--- config.mk ---
export PLATFORM = asap7
export DESIGN_NAME = mc_controller
export DESIGN_NICKNAME = d
export VERILOG_FILES = /design/src/rtl/mips_pkg.sv /design/src/rtl/mc_decode.sv /design/src/rtl/mc_controller.sv
export SDC_FILE = /design/constraint.sdc
export NUM_CORES = 1
export LEC_CHECK = 0
export ABC_CLOCK_PERIOD_IN_PS = 450
export BUFFER_PORTS_ARGS = -buffer_cell BUFx2_ASAP7_75t_R
export CAP_MARGIN = 20
export CORE_ASPECT_RATIO = 0.6
export CORE_UTILIZATION = 41
export CORNER = TC
export DETAILED_ROUTE_END_ITERATION = 10
export GPL_TIMING_DRIVEN = 0
export PLACE_DENSITY_LB_ADDON = 0.05
export SLEW_MARGIN = 20
export SYNTH_ARGS = -nofsm -noshare
export SYNTH_HDL_FRONTEND = slang
export SYNTH_HIERARCHICAL = 1
export SYNTH_MINIMUM_KEEP_SIZE = 0
export SYNTH_SLANG_ARGS = --single-unit
export TNS_END_PERCENT = 30
--- constraint.sdc ---
# times in ps, capacitances in fF
create_clock -name clk -period 450 [get_ports clk]
set_input_delay 112.5 -clock clk [delete_from_list [all_inputs] [get_ports clk]]
set_output_delay 112.5 -clock clk [all_outputs]
set_load 1 [all_outputs]
--- src/rtl/mips_pkg.sv ---
// Shared definitions for the multicycle MIPS controller: FSM states, opcode/funct codes,
// ALU and load-type encodings, and the instruction-class bundle from decode to the FSM.
package mips_pkg;

    typedef enum logic [2:0] {
        ST_FETCH  = 3'd0,
        ST_DECODE = 3'd1,
        ST_EXEC   = 3'd2,
        ST_MULDIV = 3'd3,
        ST_MEM    = 3'd4,
        ST_WB     = 3'd5,
        ST_HALT   = 3'd6
    } state_t;

    typedef struct packed {
        logic alu;
        logic branch;
        logic jump;
        logic link;
        logic load;
        logic store;
        logic muldiv;
    } iclass_t;

    localparam logic [5:0] OP_RTYPE = 6'h00, OP_REGIMM = 6'h01, OP_J    = 6'h02, OP_JAL   = 6'h03;
    localparam logic [5:0] OP_BEQ   = 6'h04, OP_BNE    = 6'h05, OP_BLEZ = 6'h06, OP_BGTZ  = 6'h07;
    localparam logic [5:0] OP_ADDI  = 6'h08, OP_ADDIU  = 6'h09, OP_SLTI = 6'h0a, OP_SLTIU = 6'h0b;
    localparam logic [5:0] OP_ANDI  = 6'h0c, OP_ORI    = 6'h0d, OP_XORI = 6'h0e, OP_LUI   = 6'h0f;
    localparam logic [5:0] OP_LB    = 6'h20, OP_LH     = 6'h21, OP_LWL  = 6'h22, OP_LW    = 6'h23;
    localparam logic [5:0] OP_LBU   = 6'h24, OP_LHU    = 6'h25, OP_LWR  = 6'h26;
    localparam logic [5:0] OP_SB    = 6'h28, OP_SH     = 6'h29, OP_SW   = 6'h2b;

    localparam logic [5:0] FN_SLL  = 6'h00, FN_SRL  = 6'h02, FN_SRA   = 6'h03, FN_SLLV  = 6'h04;
    localparam logic [5:0] FN_SRLV = 6'h06, FN_SRAV = 6'h07, FN_JR    = 6'h08, FN_JALR  = 6'h09;
    localparam logic [5:0] FN_MFHI = 6'h10, FN_MFLO = 6'h12, FN_MULT  = 6'h18, FN_MULTU = 6'h19;
    localparam logic [5:0] FN_DIV  = 6'h1a, FN_DIVU = 6'h1b, FN_ADD   = 6'h20, FN_ADDU  = 6'h21;
    localparam logic [5:0] FN_SUB  = 6'h22, FN_SUBU = 6'h23, FN_AND   = 6'h24, FN_OR    = 6'h25;
    localparam logic [5:0] FN_XOR  = 6'h26, FN_NOR  = 6'h27, FN_SLT   = 6'h2a, FN_SLTU  = 6'h2b;

    localparam int ALU_OP_W = 5;
    localparam logic [ALU_OP_W-1:0] ALU_ADD  = 5'd0,  ALU_SUB   = 5'd1,  ALU_AND  = 5'd2;
    localparam logic [ALU_OP_W-1:0] ALU_OR   = 5'd3,  ALU_XOR   = 5'd4,  ALU_NOR  = 5'd5;
    localparam logic [ALU_OP_W-1:0] ALU_SLT  = 5'd6,  ALU_SLTU  = 5'd7,  ALU_SLL  = 5'd8;
    localparam logic [ALU_OP_W-1:0] ALU_SRL  = 5'd9,  ALU_SRA   = 5'd10, ALU_SLLV = 5'd11;
    localparam logic [ALU_OP_W-1:0] ALU_SRLV = 5'd12, ALU_SRAV  = 5'd13, ALU_LUI  = 5'd14;
    localparam logic [ALU_OP_W-1:0] ALU_MFHI = 5'd15, ALU_MFLO  = 5'd16, ALU_MULT = 5'd17;
    localparam logic [ALU_OP_W-1:0] ALU_MULTU = 5'd18, ALU_DIV  = 5'd19, ALU_DIVU = 5'd20;
    localparam logic [ALU_OP_W-1:0] ALU_BEQ  = 5'd21, ALU_BNE   = 5'd22, ALU_BLEZ = 5'd23;
    localparam logic [ALU_OP_W-1:0] ALU_BGTZ = 5'd24, ALU_BLTZ  = 5'd25, ALU_BGEZ = 5'd26;

    localparam logic [2:0] LD_W = 3'd0, LD_B = 3'd1, LD_BU = 3'd2, LD_H = 3'd3;
    localparam logic [2:0] LD_HU = 3'd4, LD_WL = 3'd5, LD_WR = 3'd6;

endpackage

--- src/rtl/mc_decode.sv ---
// Instruction decode: op/funct/rt -> datapath selects and instruction class.
// Latency: combinational, zero cycles.
// Backpressure: none; outputs follow the IR fields directly.
module mc_decode
    import mips_pkg::*;
(
    input  logic [5:0]          op,
    input  logic [5:0]          funct,
    input  logic [4:0]          dest,
    output iclass_t             cls,
    output logic                alusrc,
    output logic                regdst1,
    output logic                regdst2,
    output logic                memtoreg1,
    output logic                memtoreg2,
    output logic                jump,
    output logic                jump1,
    output logic [ALU_OP_W-1:0] alu_op,
    output logic [2:0]          loadcontrol
);

    always_comb begin
        cls         = '0;
        alusrc      = 1'b0;
        regdst1     = 1'b0;
        regdst2     = 1'b0;
        memtoreg1   = 1'b0;
        memtoreg2   = 1'b0;
        jump        = 1'b0;
        jump1       = 1'b0;
        alu_op      = ALU_ADD;
        loadcontrol = LD_W;
        case (op)
            OP_RTYPE: begin
                regdst1 = 1'b1;
                cls.alu = 1'b1;
                case (funct)
                    FN_SLL:          alu_op = ALU_SLL;
                    FN_SRL:          alu_op = ALU_SRL;
                    FN_SRA:          alu_op = ALU_SRA;
                    FN_SLLV:         alu_op = ALU_SLLV;
                    FN_SRLV:         alu_op = ALU_SRLV;
                    FN_SRAV:         alu_op = ALU_SRAV;
                    FN_MFHI:         alu_op = ALU_MFHI;
                    FN_MFLO:         alu_op = ALU_MFLO;
                    FN_ADD, FN_ADDU: alu_op = ALU_ADD;
                    FN_SUB, FN_SUBU: alu_op = ALU_SUB;
                    FN_AND:          alu_op = ALU_AND;
                    FN_OR:           alu_op = ALU_OR;
                    FN_XOR:          alu_op = ALU_XOR;
                    FN_NOR:          alu_op = ALU_NOR;
                    FN_SLT:          alu_op = ALU_SLT;
                    FN_SLTU:         alu_op = ALU_SLTU;
                    FN_JR: begin
                        cls   = '0;
                        cls.jump = 1'b1;
                        jump  = 1'b1;
                        jump1 = 1'b1;
                    end
                    FN_JALR: begin
                        cls       = '0;
                        cls.link  = 1'b1;
                        jump      = 1'b1;
                        jump1     = 1'b1;
                        memtoreg2 = 1'b1;
                    end
                    FN_MULT, FN_MULTU, FN_DIV, FN_DIVU: begin
                        cls        = '0;
                        cls.muldiv = 1'b1;
                        alu_op     = ALU_MULT + ALU_OP_W'(funct[1:0]);
                    end
                    default: cls = '0;
                endcase
            end
            OP_ADDI, OP_ADDIU, OP_SLTI, OP_SLTIU, OP_ANDI, OP_ORI, OP_XORI, OP_LUI: begin
                cls.alu = 1'b1;
                alusrc  = 1'b1;
                case (op)
                    OP_SLTI:  alu_op = ALU_SLT;
                    OP_SLTIU: alu_op = ALU_SLTU;
                    OP_ANDI:  alu_op = ALU_AND;
                    OP_ORI:   alu_op = ALU_OR;
                    OP_XORI:  alu_op = ALU_XOR;
                    OP_LUI:   alu_op = ALU_LUI;
                    default:  alu_op = ALU_ADD;
                endcase
            end
            OP_LB, OP_LH, OP_LWL, OP_LW, OP_LBU, OP_LHU, OP_LWR: begin
                cls.load  = 1'b1;
                alusrc    = 1'b1;
                memtoreg1 = 1'b1;
                case (op)
                    OP_LB:   loadcontrol = LD_B;
                    OP_LBU:  loadcontrol = LD_BU;
                    OP_LH:   loadcontrol = LD_H;
                    OP_LHU:  loadcontrol = LD_HU;
                    OP_LWL:  loadcontrol = LD_WL;
                    OP_LWR:  loadcontrol = LD_WR;
                    default: loadcontrol = LD_W;
                endcase
            end
            OP_SB, OP_SH, OP_SW: begin
                cls.store = 1'b1;
                alusrc    = 1'b1;
            end
            OP_BEQ:  begin cls.branch = 1'b1; alu_op = ALU_BEQ;  end
            OP_BNE:  begin cls.branch = 1'b1; alu_op = ALU_BNE;  end
            OP_BLEZ: begin cls.branch = 1'b1; alu_op = ALU_BLEZ; end
            OP_BGTZ: begin cls.branch = 1'b1; alu_op = ALU_BGTZ; end
            OP_REGIMM: begin
                // rt picks bltz/bgez (and their -al forms, whose link is not taken here)
                if (dest[3:1] == 3'b000) begin
                    cls.branch = 1'b1;
                    alu_op     = dest[0] ? ALU_BGEZ : ALU_BLTZ;
                end
            end
            OP_J: begin
                cls.jump = 1'b1;
                jump     = 1'b1;
            end
            OP_JAL: begin
                cls.link  = 1'b1;
                jump      = 1'b1;
                regdst2   = 1'b1;
                memtoreg2 = 1'b1;
            end
            default: cls = '0;
        endcase
    end

endmodule

--- src/rtl/mc_controller.sv ---
// Multicycle MIPS control FSM: fetch/decode/exec/(muldiv|mem)/wb sequencing and datapath enables.
// Latency: ALU 4, load 5, store 4, branch/jump 3, mult/div 2+MULDIV_CYCLES cycles (no wait states).
// Backpressure: FETCH and MEM hold with strobes stable while waitrequest is high.
module mc_controller
    import mips_pkg::*;
#(
    parameter int MULDIV_CYCLES = 4,
    parameter int ALU_W         = 5
) (
    input  logic             clk,
    input  logic             rst_n,
    input  logic [5:0]       op,
    input  logic [5:0]       funct,
    input  logic [4:0]       dest,
    input  logic             zero,
    input  logic             waitrequest,
    input  logic             pc_next_zero,
    output logic             mem_read,
    output logic             mem_write,
    output logic             ir_write,
    output logic             pc_write,
    output logic             regwrite,
    output logic             alusrc,
    output logic             regdst1,
    output logic             regdst2,
    output logic             memtoreg1,
    output logic             memtoreg2,
    output logic             jump,
    output logic             jump1,
    output logic [ALU_W-1:0] alucontrol,
    output logic [2:0]       loadcontrol,
    output logic             hi_lo_write,
    output logic             active,
    output logic [2:0]       state_o
);

    localparam int CNT_W = (MULDIV_CYCLES > 1) ? $clog2(MULDIV_CYCLES) : 1;
    localparam logic [CNT_W-1:0] CNT_LAST = CNT_W'(MULDIV_CYCLES - 1);

    state_t               state_q, state_d;
    logic [CNT_W-1:0]     cnt_q, cnt_d;
    logic                 halt_pend_q, halt_pend_d;
    iclass_t              cls;
    logic                 dec_alusrc, dec_regdst1, dec_regdst2, dec_memtoreg1, dec_memtoreg2;
    logic                 dec_jump, dec_jump1;
    logic [ALU_OP_W-1:0]  dec_alu_op;
    logic [2:0]           dec_loadcontrol;
    logic                 sel_en;

    mc_decode u_decode (
        .op          (op),
        .funct       (funct),
        .dest        (dest),
        .cls         (cls),
        .alusrc      (dec_alusrc),
        .regdst1     (dec_regdst1),
        .regdst2     (dec_regdst2),
        .memtoreg1   (dec_memtoreg1),
        .memtoreg2   (dec_memtoreg2),
        .jump        (dec_jump),
        .jump1       (dec_jump1),
        .alu_op      (dec_alu_op),
        .loadcontrol (dec_loadcontrol)
    );

    always_ff @(posedge clk or negedge rst_n) begin
        if (!rst_n) begin
            state_q     <= ST_FETCH;
            cnt_q       <= '0;
            halt_pend_q <= 1'b0;
        end else begin
            state_q     <= state_d;
            cnt_q       <= cnt_d;
            halt_pend_q <= halt_pend_d;
        end
    end

    always_comb begin
        state_d     = state_q;
        cnt_d       = cnt_q;
        halt_pend_d = halt_pend_q;
        mem_read    = 1'b0;
        mem_write   = 1'b0;
        ir_write    = 1'b0;
        pc_write    = 1'b0;
        regwrite    = 1'b0;
        hi_lo_write = 1'b0;
        case (state_q)
            ST_FETCH: begin
                mem_read = 1'b1;
                if (!waitrequest) begin
                    ir_write = 1'b1;
                    pc_write = 1'b1;
                    state_d  = ST_DECODE;
                end
            end
            ST_DECODE: state_d = cls.muldiv ? ST_MULDIV : ST_EXEC;
            ST_EXEC: begin
                state_d = ST_FETCH;
                if (cls.branch) begin
                    pc_write = zero;
                end else if (cls.jump) begin
                    pc_write = 1'b1;
                end else if (cls.link) begin
                    // link write still happens; a zero PC halts only after WB
                    pc_write    = 1'b1;
                    halt_pend_d = pc_next_zero;
                    state_d     = ST_WB;
                end else if (cls.load || cls.store) begin
                    state_d = ST_MEM;
                end else if (cls.alu) begin
                    state_d = ST_WB;
                end
            end
            ST_MULDIV: begin
                if (cnt_q == CNT_LAST) begin
                    hi_lo_write = 1'b1;
                    cnt_d       = '0;
                    state_d     = ST_FETCH;
                end else begin
                    cnt_d = cnt_q + CNT_W'(1);
                end
            end
            ST_MEM: begin
                mem_read  = cls.load;
                mem_write = cls.store;
                if (!waitrequest) begin
                    state_d = cls.load ? ST_WB : ST_FETCH;
                end
            end
            ST_WB: begin
                regwrite    = 1'b1;
                halt_pend_d = 1'b0;
                state_d     = halt_pend_q ? ST_HALT : ST_FETCH;
            end
            default: state_d = ST_HALT;
        endcase
        if (pc_write && pc_next_zero && (state_d != ST_WB)) begin
            state_d = ST_HALT;
        end
    end

    // selects are only meaningful while an instruction is in flight past fetch
    assign sel_en      = (state_q != ST_FETCH) && (state_q != ST_HALT);
    assign alusrc      = sel_en & dec_alusrc;
    assign regdst1     = sel_en & dec_regdst1;
    assign regdst2     = sel_en & dec_regdst2;
    assign memtoreg1   = sel_en & dec_memtoreg1;
    assign memtoreg2   = sel_en & dec_memtoreg2;
    assign jump        = sel_en & dec_jump;
    assign jump1       = sel_en & dec_jump1;
    assign alucontrol  = sel_en ? ALU_W'(dec_alu_op) : '0;
    assign loadcontrol = sel_en ? dec_loadcontrol : LD_W;
    assign active      = (state_q != ST_HALT);
    assign state_o     = state_q;

endmodule
==> results of run 1 <==
==> through the flow <==
step	hold slack, ps	util (%)	worst slack (ps)
global placement	69.9	52.2	-58.1
detailed placement	70.9	52.2	-59.4
finish	69.9	54.4	-17.4
CTS	70.0	54.2	-21.4
floorplan	67.8	-	-3.85
global route	68.5	54.4	-24.0
==> power by group through the flow <==
stage | Clock [W] | Combinational [W] | Sequential (W)
6_report | 0.0000127 | 0.000127 | 0.0000311
5_1_grt | 0.0000134 | 0.000132 | 0.0000316
4_1_cts | 0.0000126 | 0.000125 | 0.0000311
3_5_place_dp | 0 | 0.000126 | 0.0000314
3_3_place_gp | 0 | 0.000125 | 0.0000312
2_1_floorplan | 0 | 0.000100 | 0.0000308
==> cell usage after synthesis <==
cell type / number / area [um^2]
XNOR2x2: 3 / 0.481
OR3x1: 12 / 1.05
OR3x2: 1 / 0.102
AND4x2: 2 / 0.233
OR5x1: 1 / 0.117
AOI21x1: 6 / 0.700
AND5x1: 2 / 0.233
NAND2x1: 5 / 0.437
DFFASRHQNx1: 6 / 2.27
AO32x1: 1 / 0.117
AO22x1: 2 / 0.262
OR2x6: 1 / 0.175
BUFx3: 4 / 0.350
AO21x2: 2 / 0.204
TIEHIx1: 1 / 0.0437
AO31x2: 2 / 0.467
OR2x2: 5 / 0.437
OR4x1: 3 / 0.306
OA211x2: 6 / 0.700
AND2x2: 22 / 1.92
AND4x1: 5 / 0.510
NAND3x1: 1 / 0.160
INVx5: 1 / 0.102
OA21x2: 11 / 1.12
BUFx6f: 5 / 0.729
INVx1: 16 / 0.700
BUFx2: 8 / 0.583
NOR2x1: 16 / 1.40
INVx2: 2 / 0.117
XOR2x2: 2 / 0.321
INVx3: 1 / 0.0729
AO221x1: 5 / 0.729
AND2x4: 1 / 0.146
OAI21x1: 1 / 0.117
OR4x2: 2 / 0.233
AND3x1: 11 / 0.962
NAND2x2: 1 / 0.146
AO21x1: 8 / 0.700
==> worst paths after layout <==
path	startpoint	slack, ps	to	cells past startpoint
worst max-delay path	funct[1]	-17	pc_write	10
worst min-delay path	rst_n	70	cnt_q[0]$_DFFE_PN0P_	1
worst max register to register	state_o[1]$_DFF_PN0_	230	state_o[2]$_DFF_PN0_	5
worst min register to register	halt_pend_q$_DFFE_PN0P_	70	halt_pend_q$_DFFE_PN0P_	2
max in group asynchronous	rst_n	365	state_o[2]$_DFF_PN0_	1
min in group clk	halt_pend_q$_DFFE_PN0P_	70	halt_pend_q$_DFFE_PN0P_	2
==> critical path, delay by kind of cell <==
kind / cells / cell delay (ps)
buffers and inverters: 3 / 43
and+or+nand+nor: 5 / 147
AOI/OAI and AO/OA: 2 / 51
==> flip-flops by register name, indices dropped and copies added, names as in the netlist <==
register	cells
state_o	3
cnt_q	2
halt_pend_q	1
==> metal layers <==
metal	global-route usage, %	wire (um)	up-vias
M7	0	0	-
M4	3.22	47	32
M2	19.1	229	971
M6	0	0	0
M1	-	-	734
M5	2.21	23	0
M3	13.0	193	119
==> kinds of logic after synthesis <==
| group | share of synthesized area [%] |
|---|---|
| compound gates | 26.3 |
| xor+xnor | 4.12 |
| buf+inv | 13.6 |
| flops | 11.7 |
| other cells | 0.225 |
| simple gates | 44.0 |
==> final cells by class <==
type | instances | area, um^2
inverters | 20 | 1.04
tie cells | 6 | 0.262
plain buffers | 15 | 1.50
clock buffers | 3 | 0.219
fillers | 263 | 20.7
well taps | 38 | 1.11
multi-input cells | 140 | 14.5
flip-flops and latches | 6 | 2.27
repair buffers | 45 | 3.81
==> what timing repair did <==
item | in CTS | in global routing
pin swaps | 7 | 3
hold endpoints to repair | 0 | 0
setup buffers | 4 | 2
gates resized for setup | 14 | 0
setup endpoints to repair | 1 | 1
==> metrics, run 1 <==
max incr delay on CP=48 ps; Sw Share=43.5%; post-route cell area=24.7 um^2; IO Count=47; register area share after synthesis=11.7%; min setup slack post-route=-17.4 ps; Placed Cells=266; core area=45.4 um^2; worst skew pair latency=37 ps; most frequent cells in the layout=BUFx2, AND2x2, NOR2x1, INVx1; sw power=0.0000742 W; crit start category=input pin; Core Rows=19; FMAX=2.14 GHz; Die X=10.9 um; post-route ant nets=0; grt ovf=0; die area=79.9 um^2; setup_tns=-17.4 ps; Pleak=23.6 nW; flops & latches, synth=6; GRT Overall Usage=7.70%; CTS tree=done; Yosys warning count=33; DRT iter0 DRCs=36; Crit path required time=338 ps; Detailed Place HPWL=399 um; Combinational Power Share=74.3%; worst-case clock buffer depth=2; RSZ-0062 raised after global routing=true; Hold/Removal Path Class=input pin to async pin; failing checks=setup timing; final non-filler cell total=273; Peak VDD IR=1.72 mV; CP Capture Type=output port; cells after synthesis=184; H-tree depth=1; sequential power share=18.2%; first-pass GRT wire length=796 um; final worst-path cycle share=104%; Synth Area per Inst=0.106 um^2; Netlist cell types=38; DP Area=23.7 um^2; # DRC=0; CP Cell Sequence=BUFx12f > OR2x2 > OR4x1 > OA21x2 > OR3x1 > INVx1 > OR3x1 > AND4x2 > AO21x2 > BUFx3; Slowest-stage cell, CP=OR4x1; final setup vio count=1; vias in the first global route=1753; Clk pwr share=7.5%; fraction of layout cells with a size suffix above 1=55.3%; CTS Sinks=6; commonest non-fill, non-tap cell in the layout=BUFx2; antenna diode count=0; worst-path fanout max=4; CTS Hold Buffers Added=0; status=finished with violations; Final min period=467 ps; CTS root buf=BUFx2; IO buf count=39; pwr/cell area=6900 mW/mm^2; Slew Viols, Final=0; WP data arrival=355 ps; slew at the pin closest to its max-slew limit=48.6 ps; CP most frequent cell=OR3x1; total number of vias=1856; Final Skew=2.24 ps; CTS buffer count=3; final hold violations=0; WL per Instance=1.81 um; chip height=7.34 um; Initial Utilization=42.8%; WS Path Type=input pin to output port; Worst-path clk slew=14 ps; number of max-cap violations=0; DRT Pass-1 Iters=4; final wirelength=493 um; routability cong.=0.562; total power=0.000170 W; Mapped Area=19.5 um^2; largest net degree at the start of global routing=11; vias per cell=6.80; Int Power=0.0000962 W; slew margin rel.=84.8%; Syn-to-layout area delta=26.9%; # nets final=259
No activity file was read; power rests on OpenSTA's default activity.
==> run 2: changes to the inputs <==
--- a/config.mk
+++ b/config.mk
@@ -13,6 +13,6 @@
 export CORNER = TC
 export DETAILED_ROUTE_END_ITERATION = 10
-export GPL_TIMING_DRIVEN = 0
 export PLACE_DENSITY_LB_ADDON = 0.05
+export SKIP_CTS_REPAIR_TIMING = 1
 export SLEW_MARGIN = 20
 export SYNTH_ARGS = -nofsm -noshare
==> constraint.sdc (replaced) <==
# times in ps, capacitances in fF
create_clock -name clk -period 450 [get_ports clk]
set_input_delay 0 -clock clk [delete_from_list [all_inputs] [get_ports clk]]
set_output_delay 0 -clock clk [all_outputs]
set_load 1 [all_outputs]
==> metrics, run 2 (synthesized netlist as in run 1, its figures left out) <==
RR Startpoint=state_o[1]$_DFF_PN0_; worst skew pair latency=37 ps (about the same); WP data arrival=288 ps (-67 ps); Final min period=288 ps (-180 ps); family with the most delay on the worst path=simple AND/OR/NAND/NOR gates; IO Count=47 (unchanged); max reg flops=3 (unchanged); final wirelength=464 um (-5.9%); routability cong.=0.598 (+6.5%); slew margin rel.=66.2% (-19 points); total number of vias=1852 (-0.22%); WS Path Type=input pin to output port; Int Power=0.0000823 W (-14%); Crit path required time=450 ps (+112 ps); Worst Setup SP=funct[1]; Clk pwr share=8.3% (+0.8 points); Initial Utilization=42.8% (unchanged); sw power=0.0000704 W (-5.1%); largest net degree at the start of global routing=16 (+5); Syn-to-layout area delta=17.8%; CTS buffer count=3 (unchanged); core area=45.4 um^2 (unchanged); Final Skew=1.90 ps (-0.337 ps); Buf+Inv Stages, Crit Path=2 (-1); post-route ant nets=0 (unchanged); Hold/Removal Path Class=input pin to async pin; final worst-path cycle share=63.9% (-40 points); # DRC=0 (unchanged); WL per Instance=1.77 um (-1.9%); vias in the first global route=1656 (-5.5%); DRT iter0 DRCs=44 (+22%); RSZ-0062 raised after global routing=false; CP Cell Sequence=BUFx2 > OR2x2 > OR4x1 > OR3x1 > AOI21x1 > OR3x1 > AND4x2 > AO21x2 > BUFx2; antenna diode count=0 (unchanged); commonest non-fill, non-tap cell in the layout=BUFx2; sequential power share=27.4% (+9.2 points); Worst-path clk slew=14 ps (about the same); most frequent cells in the layout=BUFx2, AND2x2, INVx1, NOR2x1, OR3x1; FMAX=3.48 GHz (+62%); Sw Share=46.1% (+2.6 points); worst-path fanout max=12 (+8); pwr/cell area=6670 mW/mm^2 (-3.4%); CTS root buf=BUFx2; setup_tns=0 ps (+17.4 ps); CP Capture Type=output port; final hold violations=0 (unchanged); Slew Viols, Final=0 (unchanged); die area=79.9 um^2 (unchanged); slew at the pin closest to its max-slew limit=108 ps (+59.7 ps); DRT Pass-1 Iters=2 (-2); Pleak=20.3 nW (-14%); Peak VDD IR=1.52 mV (-11%); total power=0.000153 W (-10%); number of max-cap violations=0 (unchanged); Combinational Power Share=64.3% (-10 points); IO buf count=45 (+15%); Die X=10.9 um (unchanged); CTS Sinks=6 (unchanged); GRT Overall Usage=7.09% (-0.61 points); max incr delay on CP=50 ps (+2 ps); H-tree depth=1 (unchanged); first-pass GRT wire length=740 um (-7.0%); # nets final=248 (-4.2%); Slowest-stage cell, CP=OR4x1; fraction of layout cells with a size suffix above 1=52.2% (-3.1 points); status=completed; Detailed Place HPWL=382 um (-4.3%); chip height=7.34 um (unchanged); CTS tree=done; grt ovf=0 (unchanged); worst-case clock buffer depth=2 (unchanged); Core Rows=19 (unchanged); vias per cell=7.07 (+4.0%); crit start category=input pin; final setup vio count=0 (-1)
run 2: cell types whose count changed in the layout (fill, tap and decap cells not counted):
cell / previous run / this run
INVx3: 2 / 1
BUFx2: 43 / 52
BUFx6f: 4 / 0
BUFx12f: 2 / 0
INVx1: 14 / 16
BUFx4f: 2 / 0
INVx2: 3 / 2
BUFx3: 12 / 0
run 2: cell type report:
cell class,count,area (um^2)
Fill cell,280,22.5
Multi-Input combinational cell,140,14.5
Timing Repair Buffer,49,3.57
Sequential cell,6,2.27
Tap cell,38,1.11
Inverter,20,0.991
Tie cell,6,0.262
Clock buffer,3,0.219
run 2: per-stage QoR:
stage,utilization (%),instances,area [um^2],worst slack [ps],hold WS [ps]
after floorplan,-,189,19.7,168,-21.2
after global placement,49.3,255,22.4,146,-1.71
after detailed placement,49.3,255,22.4,144,-1.45
after CTS,49.8,258,22.6,164,-41.4
after global routing,50.4,262,22.9,154,5.14
final,50.4,262,22.9,162,4.75
run 2: path summary, 6_finish.rpt:
check / to / slack (ps) / depth (start not counted)
max: pc_write / 162 / 9
min: state_o[1]$_DFF_PN0_ / 5 / 4
max reg2reg: state_o[2]$_DFF_PN0_ / 210 / 4
min reg2reg: halt_pend_q$_DFFE_PN0P_ / 73 / 2
max in group asynchronous: halt_pend_q$_DFFE_PN0P_ / 431 / 4
min in group clk: state_o[1]$_DFF_PN0_ / 8 / 3
run 2: tightest hold or removal path, stage by stage:
cell   delay, ps
BUFx2         13
BUFx2         16
BUFx2         15
BUFx2         25
run 2: metal layers:
metal  wire length, um  GRT usage [%]  part of all wire [%]
M2                 208           18.1                    45
M3                 184           11.8                    40
M4                  47           2.57                    10
M5                  23           2.10                   5.0
M6                   0              0                     0
M7                   0              0                     0
run 2: power groups by stage:
| stage | Combinational (W) | Clock, W | Sequential [W] |
|---|---|---|---|
| 3_3_place_gp | 0.0000980 | 0 | 0.0000417 |
| 4_1_cts | 0.0000986 | 0.0000126 | 0.0000415 |
| 2_1_floorplan | 0.000100 | 0 | 0.0000308 |
| 3_5_place_dp | 0.0000984 | 0 | 0.0000418 |
| 6_report | 0.0000983 | 0.0000127 | 0.0000418 |
| 5_1_grt | 0.000103 | 0.0000133 | 0.0000426 |
==> run 3: changes to the inputs <==
Settings changed: ABC_CLOCK_PERIOD_IN_PS 450 to 240.
Clock period 450 ps to 240 ps, I/O delays scaled along.
==> metrics, run 3 (synthesized netlist as in run 1, its figures left out) <==
status=finished with violations; failing checks=setup timing; IO Count=47 (unchanged); pwr/cell area=12600 mW/mm^2 (+89%); Final Skew=1.41 ps (-0.488 ps); CTS root buf=BUFx2; # DRC=0 (unchanged); first-pass GRT wire length=801 um (+8.2%); WS Path Type=input pin to output port; number of max-cap violations=0 (unchanged); final worst-path cycle share=104%; Reg2Reg Capture Point=state_o[2]$_DFF_PN0_; Combinational Power Share=75.7% (+11 points); Core Rows=19 (unchanged); # nets final=286 (+15%); Place WS=-37.8 ps (-182 ps); total number of vias=1991 (+7.5%); antenna diode count=0 (unchanged); CTS tree=done; die area=79.9 um^2 (unchanged); Pleak=26.2 nW (+29%); Sw Share=43.9% (-2.2 points); final setup vio count=1 (+1); final hold violations=0 (unchanged); H-tree depth=1 (unchanged); core area=45.4 um^2 (unchanged); family with the most delay on the worst path=simple AND/OR/NAND/NOR gates; DRT iter0 DRCs=61 (+39%); reg2reg path depth=6 (+2); vias in the first global route=1815 (+9.6%); min setup slack post-route=-10.3 ps (-173 ps); FMAX=3.99 GHz; RR Startpoint=state_o[1]$_DFF_PN0_; CP Capture Type=output port; Crit path depth=10 (+1); CTS Sinks=6 (unchanged); DRT Pass-1 Iters=2 (unchanged); Worst R2R Setup Slack=5 ps (-205 ps); worst skew pair latency=36 ps (about the same); grt ovf=0 (unchanged); sw power=0.000148 W (+110%); Worst Setup SP=funct[1]; Buf+Inv Stages, Crit Path=3 (+1); crit start category=input pin; chip height=7.34 um (unchanged); IO buf count=45 (unchanged); largest net degree at the start of global routing=16 (unchanged); CTS buffer count=3 (unchanged); vias per cell=6.64 (-6.1%); Initial Utilization=42.8% (unchanged); max reg flops=3 (unchanged); CP Cell Sequence=BUFx12f > OR2x2 > OR4x1 > BUFx3 > OR3x1 > AOI21x1 > OR3x1 > AND4x2 > AO21x2 > BUFx3; Final min period=250 ps; Slowest-stage cell, CP=OR4x1; Syn-to-layout area delta=37.8%; # fillers=273 (-2.5%); slew at the pin closest to its max-slew limit=47.5 ps (-60.8 ps); sequential power share=17.4% (-10 points); final wirelength=510 um (+9.9%); Min Hold Slack=5.27 ps (+0.523 ps); worst-path fanout max=3 (-9); GRT Overall Usage=7.63% (+0.55 points); Peak VDD IR=3.49 mV (+130%); Hold/Removal Path Class=input pin to async pin; fraction of layout cells with a size suffix above 1=59.2% (+6.9 points); routability cong.=0.616 (+2.9%); Crit path required time=240 ps (-210 ps); Clk pwr share=6.9% (-1.4 points); post-route ant nets=0 (unchanged); worst-case clock buffer depth=2 (unchanged); WL per Instance=1.70 um (-4.0%); Detailed Place HPWL=414 um (+8.6%); slew margin rel.=85.2% (+19 points); Int Power=0.000189 W (+130%); WP data arrival=250 ps (-37 ps); max incr delay on CP=44 ps (-6 ps); RSZ-0062 raised after global routing=true; Worst-path clk slew=13 ps (about the same); Die X=10.9 um (unchanged); commonest non-fill, non-tap cell in the layout=BUFx2; most frequent cells in the layout=BUFx2, BUFx3, AND2x2, INVx1, NOR2x1; critical path endpoint=pc_write; Slew Viols, Final=0 (unchanged)
[run 3: changes by cell type in the layout (fill, tap and decap cells not counted)]
cell / before / now
BUFx3: 0 / 34
BUFx6f: 0 / 5
BUFx2: 52 / 49
BUFx12f: 0 / 1
NAND2x2: 1 / 2
[run 3: layout make-up]
| type | count | area (um^2) | share of cell area, % |
|---|---|---|---|
| Inverter | 20 | 0.991 | 3.70 |
| Clock buffer | 3 | 0.219 | 0.816 |
| Tap cell | 38 | 1.11 | 4.13 |
| Timing Repair Buffer | 86 | 7.32 | 27.3 |
| Tie cell | 6 | 0.262 | 0.979 |
| Sequential cell | 6 | 2.27 | 8.48 |
| Multi-Input combinational cell | 141 | 14.6 | 54.6 |
[run 3: metal layers]
layer	wire length, um	up-vias	global-route usage, %
M1	-	789	-
M2	226	1036	19.0
M3	205	139	13.2
M4	52	27	2.77
M5	26	0	2.27
M6	0	0	0
M7	0	-	0
[run 3: per-stage QoR]
stage	util [%]	power (W)	TNS [ps]	instance area [um^2]	instances
2_1_floorplan	-	0.000246	-60.2	19.8	189
3_3_place_gp	55.9	0.000284	-119	25.4	288
3_5_place_dp	55.9	0.000285	-130	25.4	288
4_1_cts	56.4	0.000309	-270	25.6	291
5_1_grt	59.0	0.000351	-18.2	26.8	300
6_report	59.0	0.000337	-10.3	26.8	300
[run 3: how the worst min path moves through the flow]
stage / startpoint / to
final: rst_n / cnt_q[1]$_DFFE_PN0P_
after global routing: rst_n / cnt_q[1]$_DFFE_PN0P_
after CTS: rst_n / cnt_q[0]$_DFFE_PN0P_
after detailed placement: rst_n / cnt_q[0]$_DFFE_PN0P_
after global placement: rst_n / cnt_q[1]$_DFFE_PN0P_
after floorplan: rst_n / cnt_q[0]$_DFFE_PN0P_
[run 3: worst reg2reg max path, stage delays in order, from the launching register on]
cell,delay (ps)
DFFASRHQNx1,59
BUFx6f,22
BUFx3,27
INVx5,15
AND4x2,42
AO221x1,30
AO31x2,25
[run 3: power groups by stage]
| stage | registers (W) | clock network (W) | logic, W |
|---|---|---|---|
| 6_report | 0.0000585 | 0.0000234 | 0.000255 |
| 5_1_grt | 0.0000596 | 0.0000251 | 0.000267 |
| 4_1_cts | 0.0000671 | 0.0000234 | 0.000219 |
| 3_5_place_dp | 0.0000677 | 0 | 0.000218 |
| 3_3_place_gp | 0.0000674 | 0 | 0.000217 |
| 2_1_floorplan | 0.0000577 | 0 | 0.000188 |
